$ cat src/rtl/beta_sequencer.sv
// Backward (beta) recursion sequencer for one max-product trellis block.
// Walks steps N-1..0, feeds beta_element, closes its feedback loop and stores betas N..0.
module beta_sequencer #(
    parameter int BITS           = 16,
    parameter int STATES         = 4,
    parameter int OUTPUT_SYMBOLS = 4,
    parameter int LEN_BITS       = 12,
    parameter logic [BITS-1:0] ONE_VALUE  = 16'h3C00,
    parameter logic [BITS-1:0] ZERO_VALUE = 16'h0000
) (
    input  logic                           clk,
    input  logic                           rst,
    input  logic                           start,
    input  logic [LEN_BITS-1:0]            block_len,
    input  logic                           terminated,
    output logic                           busy,
    output logic                           done,
    output logic                           bm_rd_en,
    output logic [LEN_BITS-1:0]            bm_rd_addr,
    input  logic [BITS*OUTPUT_SYMBOLS-1:0] bm_rd_data,
    output logic                           be_in_valid,
    output logic [BITS*OUTPUT_SYMBOLS-1:0] be_branch_metric,
    output logic [BITS*STATES-1:0]         be_next_beta,
    input  logic                           be_out_valid,
    input  logic [BITS*STATES-1:0]         be_beta,
    output logic                           beta_wr_en,
    output logic [LEN_BITS-1:0]            beta_wr_addr,
    output logic [BITS*STATES-1:0]         beta_wr_data
);

    localparam int BMW = BITS * OUTPUT_SYMBOLS;
    localparam int BW  = BITS * STATES;
    localparam logic [LEN_BITS-1:0] IDX_ONE = 1;

    typedef enum logic [2:0] {
        S_IDLE,
        S_INIT,
        S_READ,
        S_WAIT_RD,
        S_ISSUE,
        S_WAIT_BE,
        S_WRITE,
        S_DONE
    } state_t;

    state_t              state;
    state_t              state_next;
    logic [LEN_BITS-1:0] k;
    logic [BW-1:0]       beta_reg;
    logic [BMW-1:0]      bm_reg;
    logic [BW-1:0]       next_beta_reg;

    // End-of-trellis vector: a terminated trellis can only finish in state 0.
    function automatic logic [BW-1:0] end_vector(input logic term);
        logic [BW-1:0] v;
        v = '0;
        for (int i = 0; i < STATES; i++) begin
            v[i*BITS +: BITS] = (i == 0 || !term) ? ONE_VALUE : ZERO_VALUE;
        end
        return v;
    endfunction

    always_ff @(posedge clk or posedge rst) begin
        if (rst) begin
            state <= S_IDLE;
        end else begin
            state <= state_next;
        end
    end

    always_comb begin
        state_next  = state;
        busy        = 1'b0;
        done        = 1'b0;
        bm_rd_en    = 1'b0;
        be_in_valid = 1'b0;
        beta_wr_en  = 1'b0;
        case (state)
            S_IDLE: begin
                if (start) state_next = S_INIT;
            end
            S_INIT: begin
                busy       = 1'b1;
                beta_wr_en = 1'b1;
                state_next = (k == '0) ? S_DONE : S_READ;
            end
            S_READ: begin
                busy       = 1'b1;
                bm_rd_en   = 1'b1;
                state_next = S_WAIT_RD;
            end
            S_WAIT_RD: begin
                busy       = 1'b1;
                state_next = S_ISSUE;
            end
            S_ISSUE: begin
                busy        = 1'b1;
                be_in_valid = 1'b1;
                state_next  = S_WAIT_BE;
            end
            S_WAIT_BE: begin
                busy = 1'b1;
                if (be_out_valid) state_next = S_WRITE;
            end
            S_WRITE: begin
                busy       = 1'b1;
                beta_wr_en = 1'b1;
                state_next = (k == '0) ? S_DONE : S_READ;
            end
            S_DONE: begin
                done       = 1'b1;
                state_next = S_IDLE;
            end
            default: state_next = S_IDLE;
        endcase
    end

    // The end vector is loaded when start is accepted so it is already on the
    // write port during INIT, which both writes beta_N and seeds the recursion.
    always_ff @(posedge clk or posedge rst) begin
        if (rst) begin
            k             <= '0;
            beta_reg      <= '0;
            bm_reg        <= '0;
            next_beta_reg <= '0;
        end else begin
            case (state)
                S_IDLE: begin
                    if (start) begin
                        k        <= block_len;
                        beta_reg <= end_vector(terminated);
                    end
                end
                S_INIT, S_WRITE: begin
                    if (k != '0) k <= k - IDX_ONE;
                end
                S_WAIT_RD: begin
                    bm_reg        <= bm_rd_data;
                    next_beta_reg <= beta_reg;
                end
                S_WAIT_BE: begin
                    if (be_out_valid) beta_reg <= be_beta;
                end
                default: ;
            endcase
        end
    end

    // beta_element operands come from their own registers so they stay frozen
    // after beta_reg takes the new result.
    assign bm_rd_addr       = k;
    assign beta_wr_addr     = k;
    assign beta_wr_data     = beta_reg;
    assign be_branch_metric = bm_reg;
    assign be_next_beta     = next_beta_reg;

endmodule
$ cat config.mk
export PLATFORM = asap7
export DESIGN_NAME = beta_sequencer
export DESIGN_NICKNAME = d
export VERILOG_FILES = /design/src/rtl/beta_sequencer.sv
export SDC_FILE = /design/constraint.sdc
export NUM_CORES = 1
export LEC_CHECK = 0
export BUFFER_PORTS_ARGS = -buffer_cell BUFx4_ASAP7_75t_R
export CORE_UTILIZATION = 52
export CORNER = BC
export DETAILED_ROUTE_END_ITERATION = 8
export PLACE_DENSITY = 0.91
export SLEW_MARGIN = 20
export SYNTH_ARGS = -nofsm -noshare
export SYNTH_HDL_FRONTEND = slang
export SYNTH_SLANG_ARGS = --single-unit
$ cat constraint.sdc
# times in ps, capacitances in fF
create_clock -name clk -period 520 [get_ports clk]
set_input_delay 52 -clock clk [delete_from_list [all_inputs] [get_ports clk]]
set_output_delay 52 -clock clk [all_outputs]
set_load 0.5 [all_outputs]
==> impl_metrics.ini, run 1 <==
[worst_setup_path]
r2r_start = state[0]
r2r_end = be_next_beta[8]
endpoint = be_next_beta[8]
worst_ep_required_time_ps = 576
cp-end-kind = register
ff2ff_path_depth = 5
critPathKind = reg2reg
path_max_fanout = 121
crit_arrival_ps = 419
worstSetupStartpointType = register
cp-startpoint = state[0]
reg2reg_setup_slack_ps = 157

[synth]
ys_top_cells_by_count = INVx1, DFFASRHQNx1, OA21x2
synth_ff_type = DFFASRHQNx1
ys_ff_latch = 207
synthArstFlopShare = 1.000
synth_top_area_share = 0.5762
yosys_warnings = 1
synthMostInstantiatedCell = INVx1
synth.area.top_cells = DFFASRHQNx1, OA21x2, INVx1
yosys.area.top_type = DFFASRHQNx1
syn_area_per_cell_sq_um = 0.1487
synth_cell_types = 31
syn_inst = 916
yosysSeqAreaShare = 0.5762
syn_area_sq_um = 136.2

[sta]
fin_ws_ps = 156.6
period_minus_slack_ps = 363.4
timing.final.crit_share = 0.6989
hold_viol = 0
rsz0062_at_grt = false
setup_viol = 0
relSlewSlack = 0.06074
timing.final.max_slew_violations = 0
worst_slew_pin_slew_ps = 300.6
fin_skew_ps = 5.575
finalSetupTns_ps = 0
max_freq_mhz = 2752

[power]
p_leak_nw = 99.47
total_power_mw = 3.520
p_per_area_nw_per_um2 = 18370
max-vdd-ir-drop_mv = 9.279

[clock_network]
cts-resized-gates = 0
htreeDepth = 1
cts_hold_buf = 50
cts_buffers = 24
cts_sinks = 207
cts_setup_buffers = 0
clock_path_buffers = 3
worstSkewPairLatency_ps = 71
path_clk_slew_ps = 12
cts_root_buf = BUFx4
cts_tree = done

[drt]
routed_wirelength_microns = 3460
drc = 0
wl_m4_microns = 655
wl_m3_microns = 1616
viasPerCell = 6.640
ant_nets = 0
routedWlPerCell_microns = 2.112
dr.pass1.iters = 4
vias = 10876
drtIter0Drc = 361
routedLengthm2_microns = 1007

[worst_hold_path]
worstHoldPathCells = 4
hp-class = in2reg

[final_layout]
insertedDiodeCount = 0
utilization = 0.7449
drive_gt1_frac = 0.4612
area_growth_syn_to_layout_pct = 40.67
fin_nets = 1651

[run]
maxCapViolCount = 0

[grt]
grt_max_degree = 122
grtUsageTotal = 0.1238
grt_pass1_wl_microns = 5274
grt_overflow = 0
grt_pass1_vias = 10155

[die]
die_w_microns = 18.18
die_area_sq_um = 330.6
pin_count = 366
row_count = 59
start_util = 0.5295
core-area_sq_um = 257.2
die_h_microns = 18.18

[place]
gp_congestion = 0.5597
io_buffers = 365
dp.final_hpwl_microns = 2482
preCtsSetupSlack_ps = 222.8

[status]
outcome = complete, no violations
worst max-delay path, cell delays in order, from the launching register on:
cell	delay, ps
DFFASRHQNx1	70
INVx1	29
AND3x4	67
BUFx6f	59
NAND2x1	16
OA21x2	17
registers in the layout (all words and copies together), names as in the netlist:
name	cells
be_branch_metric	64
be_next_beta	64
beta_wr_data	64
beta_wr_addr	12
state	3
stage by stage:
stage,instances,hold slack [ps],cell area (sq um)
after detailed placement,1543,41.93,181.2
after global placement,1543,41.78,181.2
after global routing,1638,1.477,191.6
final,1638,6.644,191.6
after CTS,1633,0.1494,191.2
after floorplan,1122,39.26,145.2
placed cells by master, fill, tap and decap left out, types with 3 or more instances in the layout:
master       count
BUFx4          368
INVx1          211
DFFASRHQNx1    207
TIEHIx1        207
OA21x2         133
NAND2x1         70
OR2x2           66
BUFx2           63
AO32x1          52
BUFx8           26
AND3x1          21
AO21x1          21
OA211x2         19
OAI22x1          9
AOI21x1          8
AND2x2           6
AOI22x1          6
BUFx3            4
INVx2            3
cell families after synthesis:
group	count (synthesis)	share of synthesized area
compound gates	252	0.2014
buf+inv	284	0.1099
flops	207	0.5762
other cells	1	0.0003212
simple gates	172	0.1122
where the power goes:
part	total, mW	internal (mW)	switching (mW)
Clock	0.515	0.309	0.206
Sequential	1.23	1.06	0.171
Combinational	1.77	1.07	0.701
layout make-up:
cell class	instances	area (sq um)
tap	118	3.441
multi-input combinational	424	42.82
sequential	207	78.47
fill	1130	65.62
clock buffer	40	6.342
timing repair buffer	426	41.90
inverter	216	9.550
tie	207	9.054
how the worst min path moves through the flow:
stage	slack, ps	from	end
2_1_floorplan	39	beta_wr_addr[10]	beta_wr_addr[10]
3_3_place_gp	42	beta_wr_addr[10]	beta_wr_addr[10]
3_5_place_dp	42	beta_wr_addr[7]	beta_wr_addr[7]
4_1_cts	0.1	be_beta[48]	beta_wr_data[48]
5_1_grt	1	block_len[7]	beta_wr_addr[7]
6_report	7	block_len[7]	beta_wr_addr[7]
layer usage:
| layer | vias to the layer above | global-route usage | share of wire |
|---|---|---|---|
| M1 | 3869 | - | - |
| M2 | 5707 | 0.2735 | 0.29 |
| M7 | - | 0 | 0 |
| M6 | 0 | 0 | 0 |
| M3 | 1100 | 0.2457 | 0.47 |
| M4 | 200 | 0.05871 | 0.19 |
| M5 | 0 | 0.03548 | 0.052 |
(Power assumes the default switching activity.)
==> inputs of run 2 (changes only) <==
Clock period 520 ps to 365 ps, I/O delays scaled along.
==> run 2 against run 1 <==
- clock power rose by 50%
- die area unchanged
- register-to-register slack worse by 78 ps
- power up 45%
- critical path type is now reg2out
- critical endpoint is now beta_wr_en
- largest power group unchanged
==> impl_metrics.ini, run 2 (synthesis gave the netlist of run 1 again) <==
[status]
outcome = complete, no violations

[final_layout]
final_common_cell = BUFx4
insertedDiodeCount = 0
area_growth_syn_to_layout_pct = 48.75
final_cell_mix = BUFx4, INVx1, DFFASRHQNx1, TIEHIx1, BUFx2
fin_nets = 1792
fin_cells = 1782
drive_gt1_frac = 0.5078
fin_area_sq_um = 202.6

[die]
start_util = 0.5295
die_h_microns = 18.18
row_count = 59
die_w_microns = 18.18
pin_count = 366
die_area_sq_um = 330.6
core-area_sq_um = 257.2

[clock_network]
path_clk_slew_ps = 13
cts_root_buf = BUFx4
worstSkewPairLatency_ps = 72
cts_sinks = 207
clock_path_buffers = 3
cts_tree = done
cts_buffers = 24
cts_setup_buffers = 0
htreeDepth = 1

[sta]
relSlewSlack = 0.5171
rsz0062_at_grt = false
timing.final.crit_share = 0.9005
worst_slew_pin_slew_ps = 154.5
setup_viol = 0
period_minus_slack_ps = 328.7
hold_viol = 0
max_freq_mhz = 3043
fin_ws_ps = 36.33
timing.final.max_slew_violations = 0
fin_skew_ps = 5.470
finalSetupTns_ps = 0

[drt]
wl_m3_microns = 1965
routed_wirelength_microns = 3892
vias = 11624
drtIter0Drc = 290
routedLengthm2_microns = 1084
routedWlPerCell_microns = 2.184
viasPerCell = 6.523
wl_m4_microns = 655
ant_nets = 0
drc = 0
dr.pass1.iters = 6

[worst_hold_path]
hp-class = in2reg

[worst_setup_path]
worstSetupStartpointType = register
crit_arrival_ps = 292
cp-end-kind = primary output
worst_ep_required_time_ps = 329
critPathKind = reg2out
path_max_fanout = 14

[place]
preCtsSetupSlack_ps = 97.58
placed_cell_area_sq_um = 182.0
dp.cells = 1550
gp_congestion = 0.5688
dp.final_hpwl_microns = 2593
io_buffers = 365

[power]
p_seq_frac = 0.347
max-vdd-ir-drop_mv = 14.46
p_per_area_nw_per_um2 = 25150
p_clk_frac = 0.152
sw_frac_of_total = 0.3141
switching_power_mw = 1.601
pwr-share-comb = 0.502
p_leak_nw = 106.6
internal-power_mw = 3.495
total_power_mw = 5.096

[grt]
grt_pass1_wl_microns = 5816
grtUsageTotal = 0.1370
grt_overflow = 0
grt_max_degree = 70
grt_pass1_vias = 11147

[run]
maxCapViolCount = 0
## run 2: changes by cell type in the layout (fill, tap and decap cells not counted)
cell | previous run | this run
INVx4 | 0 | 2
BUFx8 | 26 | 28
BUFx2 | 63 | 196
BUFx6f | 2 | 5
BUFx3 | 4 | 8
## run 2: worst max-delay path, stage by stage (launching register included)
cell and delay [ps]:
DFFASRHQNx1 75, NAND2x1 26, OR2x2 32, AND2x2 36, INVx3 21, BUFx4 25
## run 2: what timing repair did
item / CTS / global route
hold buffers: 183 / 6
setup endpoints to repair: 0 / 0
hold endpoints to repair: 160 / 6
resized for setup: 0 / 0
## run 2: routing by layer
metal,up-vias,GRT usage,part of all wire
M7,-,0,0
M1,4154,-,-
M6,0,0,0
M2,6078,0.2808,0.28
M3,1164,0.2957,0.50
M5,0,0.03436,0.048
M4,228,0.06134,0.17
## run 2: cell type report
type                    instances  area, sq um
clock inverters                 2       0.1604
flip-flops and latches        207        78.47
tie cells                     207        9.054
inverters                     216        9.564
well taps                     118        3.441
clock buffers                  41        6.619
multi-input cells             424        42.82
repair buffers                567        52.46
fillers                       964        54.62
## run 2: final timing paths
| check | startpoint | cells past startpoint | slack (ps) | endpoint |
|---|---|---|---|---|
| min in group asynchronous | rst | 4 | 10 | be_branch_metric[15] |
| worst min register to register | beta_wr_addr[7] | 1 | 44 | beta_wr_addr[7] |
| worst max register to register | state[1] | 5 | 78 | beta_wr_data[62] |
| max in group asynchronous | rst | 5 | 245 | be_branch_metric[30] |
| worst max-delay path | state[2] | 5 | 36 | beta_wr_en |
| worst min-delay path | be_beta[45] | 3 | 4 | beta_wr_data[45] |
## run 2: power groups by stage
| stage | Combinational [mW] | Sequential [mW] | Clock, mW |
|---|---|---|---|
| finish | 2.56 | 1.77 | 0.774 |
| global route | 2.65 | 1.79 | 0.803 |
| CTS | 2.53 | 1.76 | 0.771 |
| detailed placement | 2.47 | 1.78 | 0 |
| global placement | 2.44 | 1.77 | 0 |
| floorplan | 1.52 | 1.74 | 0 |
## run 2: through the flow
| stage | util | hold WS, ps |
|---|---|---|
| floorplan | - | 37.28 |
| global placement | 0.7077 | 43.46 |
| detailed placement | 0.7077 | 42.66 |
| CTS | 0.7860 | 0.03129 |
| global route | 0.7877 | 0.5797 |
| finish | 0.7877 | 3.634 |
==> inputs of run 3 (changes only) <==
Settings changed: HOLD_SLACK_MARGIN from default to 15.0.
==> run 3 against run 2 <==
- routed wire length grew 16%
- cell count grew 8.8%
- clock power grew 0.6%
- clock skew shrank 0.57 ps
- hold slack gained 15 ps
- flip-flop and latch count is the same
- register-to-register slack lost 24 ps
- critical endpoint unchanged
- die area is the same
- cell area grew 5.6%
- count of clock-buffer cells in the layout is the same
- non-clock buffer count grew 157
- fmax shrank 0.82%
==> impl_metrics.ini, run 3 (synthesis gave the netlist of run 1 again) <==
[sta]
hold_viol = 0
finalSetupTns_ps = 0
max_freq_mhz = 3018
worst_slew_pin_slew_ps = 168.0
fin_skew_ps = 4.903
relSlewSlack = 0.4751
period_minus_slack_ps = 331.4
hold_slack_ps = 18.21
timing.final.crit_share = 0.9079
rsz0062_at_grt = false
setup_viol = 0
timing.final.max_slew_violations = 0

[drt]
dr.pass1.iters = 4
routedWlPerCell_microns = 2.325
viasPerCell = 6.636
drc = 0
ant_nets = 0
routed_wirelength_microns = 4509
vias = 12867
drtIter0Drc = 338

[worst_hold_path]
worstHoldPathCells = 6
min_from = block_len[5]
hp-class = in2reg
min_to = beta_wr_addr[5]

[power]
p_leak_nw = 114.2
max-vdd-ir-drop_mv = 13.13
p_per_area_nw_per_um2 = 24800

[clock_network]
cts_root_buf = BUFx4
cts_buffers = 24
cts_sinks = 207
cts_tree = done
clock_path_buffers = 3
worstSkewPairLatency_ps = 72
path_clk_slew_ps = 14
htreeDepth = 1

[worst_setup_path]
worst_ep_required_time_ps = 329
worstSetupStartpointType = register
worstPathCellList = NAND2x1 > OR2x2 > AND2x2 > INVx3 > BUFx4
r2r_end = beta_wr_data[49]
critPathKind = reg2out
reg2reg_setup_slack_ps = 55
ff2ff_path_depth = 6
cp-end-kind = primary output
crit_arrival_ps = 295
cp-startpoint = state[2]
path_max_fanout = 14
r2r_start = state[1]
crit_slowest_cell = DFFASRHQNx1
crit_path_max_incr_delay_ps = 75

[die]
start_util = 0.5295
die_w_microns = 18.18
die_area_sq_um = 330.6
die_h_microns = 18.18
pin_count = 366
core-area_sq_um = 257.2
row_count = 59

[final_layout]
final_cell_mix = BUFx4, BUFx2, INVx1
final_common_cell = BUFx4
drive_gt1_frac = 0.5502
insertedDiodeCount = 0
area_growth_syn_to_layout_pct = 57.16
fin_nets = 1949

[grt]
grt_pass1_vias = 12075
grt_pass1_wl_microns = 6482
grt_overflow = 0
grtUsageTotal = 0.1548
grt_max_degree = 67

[place]
dp.final_hpwl_microns = 2593
io_buffers = 365
gp_congestion = 0.5688

[run]
maxCapViolCount = 0

[status]
outcome = complete, no violations
==> run 3: cell type report <==
| cell class | count | area (sq um) |
|---|---|---|
| tie cells | 207 | 9.054 |
| inverters | 216 | 9.564 |
| multi-input cells | 424 | 42.82 |
| fillers | 830 | 43.17 |
| flip-flops and latches | 207 | 78.47 |
| clock buffers | 41 | 6.619 |
| clock inverters | 2 | 0.1604 |
| well taps | 118 | 3.441 |
| repair buffers | 724 | 63.90 |
==> run 3: what timing repair did <==
action	4_1_cts	5_1_grt
hold buffers	319	27
gates resized for setup	0	0
setup buffers	0	0
endpoints found under the setup margin	0	0
endpoints found under the hold margin	206	14
==> run 3: power by group <==
part	total (mW)	internal [mW]	leakage, nW	switching [mW]
clock	0.779	0.465	5.82	0.315
sequential	1.78	1.51	24.1	0.262
combinational	2.75	1.63	84.2	1.12
==> run 3: stage by stage <==
stage                     worst slack (ps)    util  power [mW]  cells  cell area, sq um
after floorplan                      137.2       -       3.259   1122             145.2
after global placement               108.2  0.7077       4.205   1550             182.0
after detailed placement             97.58  0.7077       4.251   1550             182.0
after CTS                            41.36  0.8245       5.201   1912             212.1
after global routing                 27.14  0.8322       5.431   1939             214.0
final                                33.63  0.8322       5.309   1939             214.0
==> run 3: worst max path at each step <==
stage                     depth (start not counted)  slack (ps)             endpoint
after floorplan                                   1         137  be_branch_metric[0]
after CTS                                         5          41           beta_wr_en
after detailed placement                          5          98     beta_wr_data[50]
after global placement                            5         108     beta_wr_data[62]
after global routing                              5          27           beta_wr_en
final                                             5          34           beta_wr_en
==> run 3: layer usage <==
metal	wire [microns]	vias to the layer above	share of wire	GRT usage
M1	-	4468	-	-
M2	1181	6693	0.26	0.2989
M3	2349	1455	0.52	0.3471
M4	741	249	0.16	0.06624
M5	238	2	0.053	0.04388
M6	0	0	0	0
M7	0	-	0	0
==> run 3: critical path, delay by kind of cell, from the launching register on <==
kind	cells	cell delay, ps
simple gates	3	96
flops	1	75
buf+inv	2	47
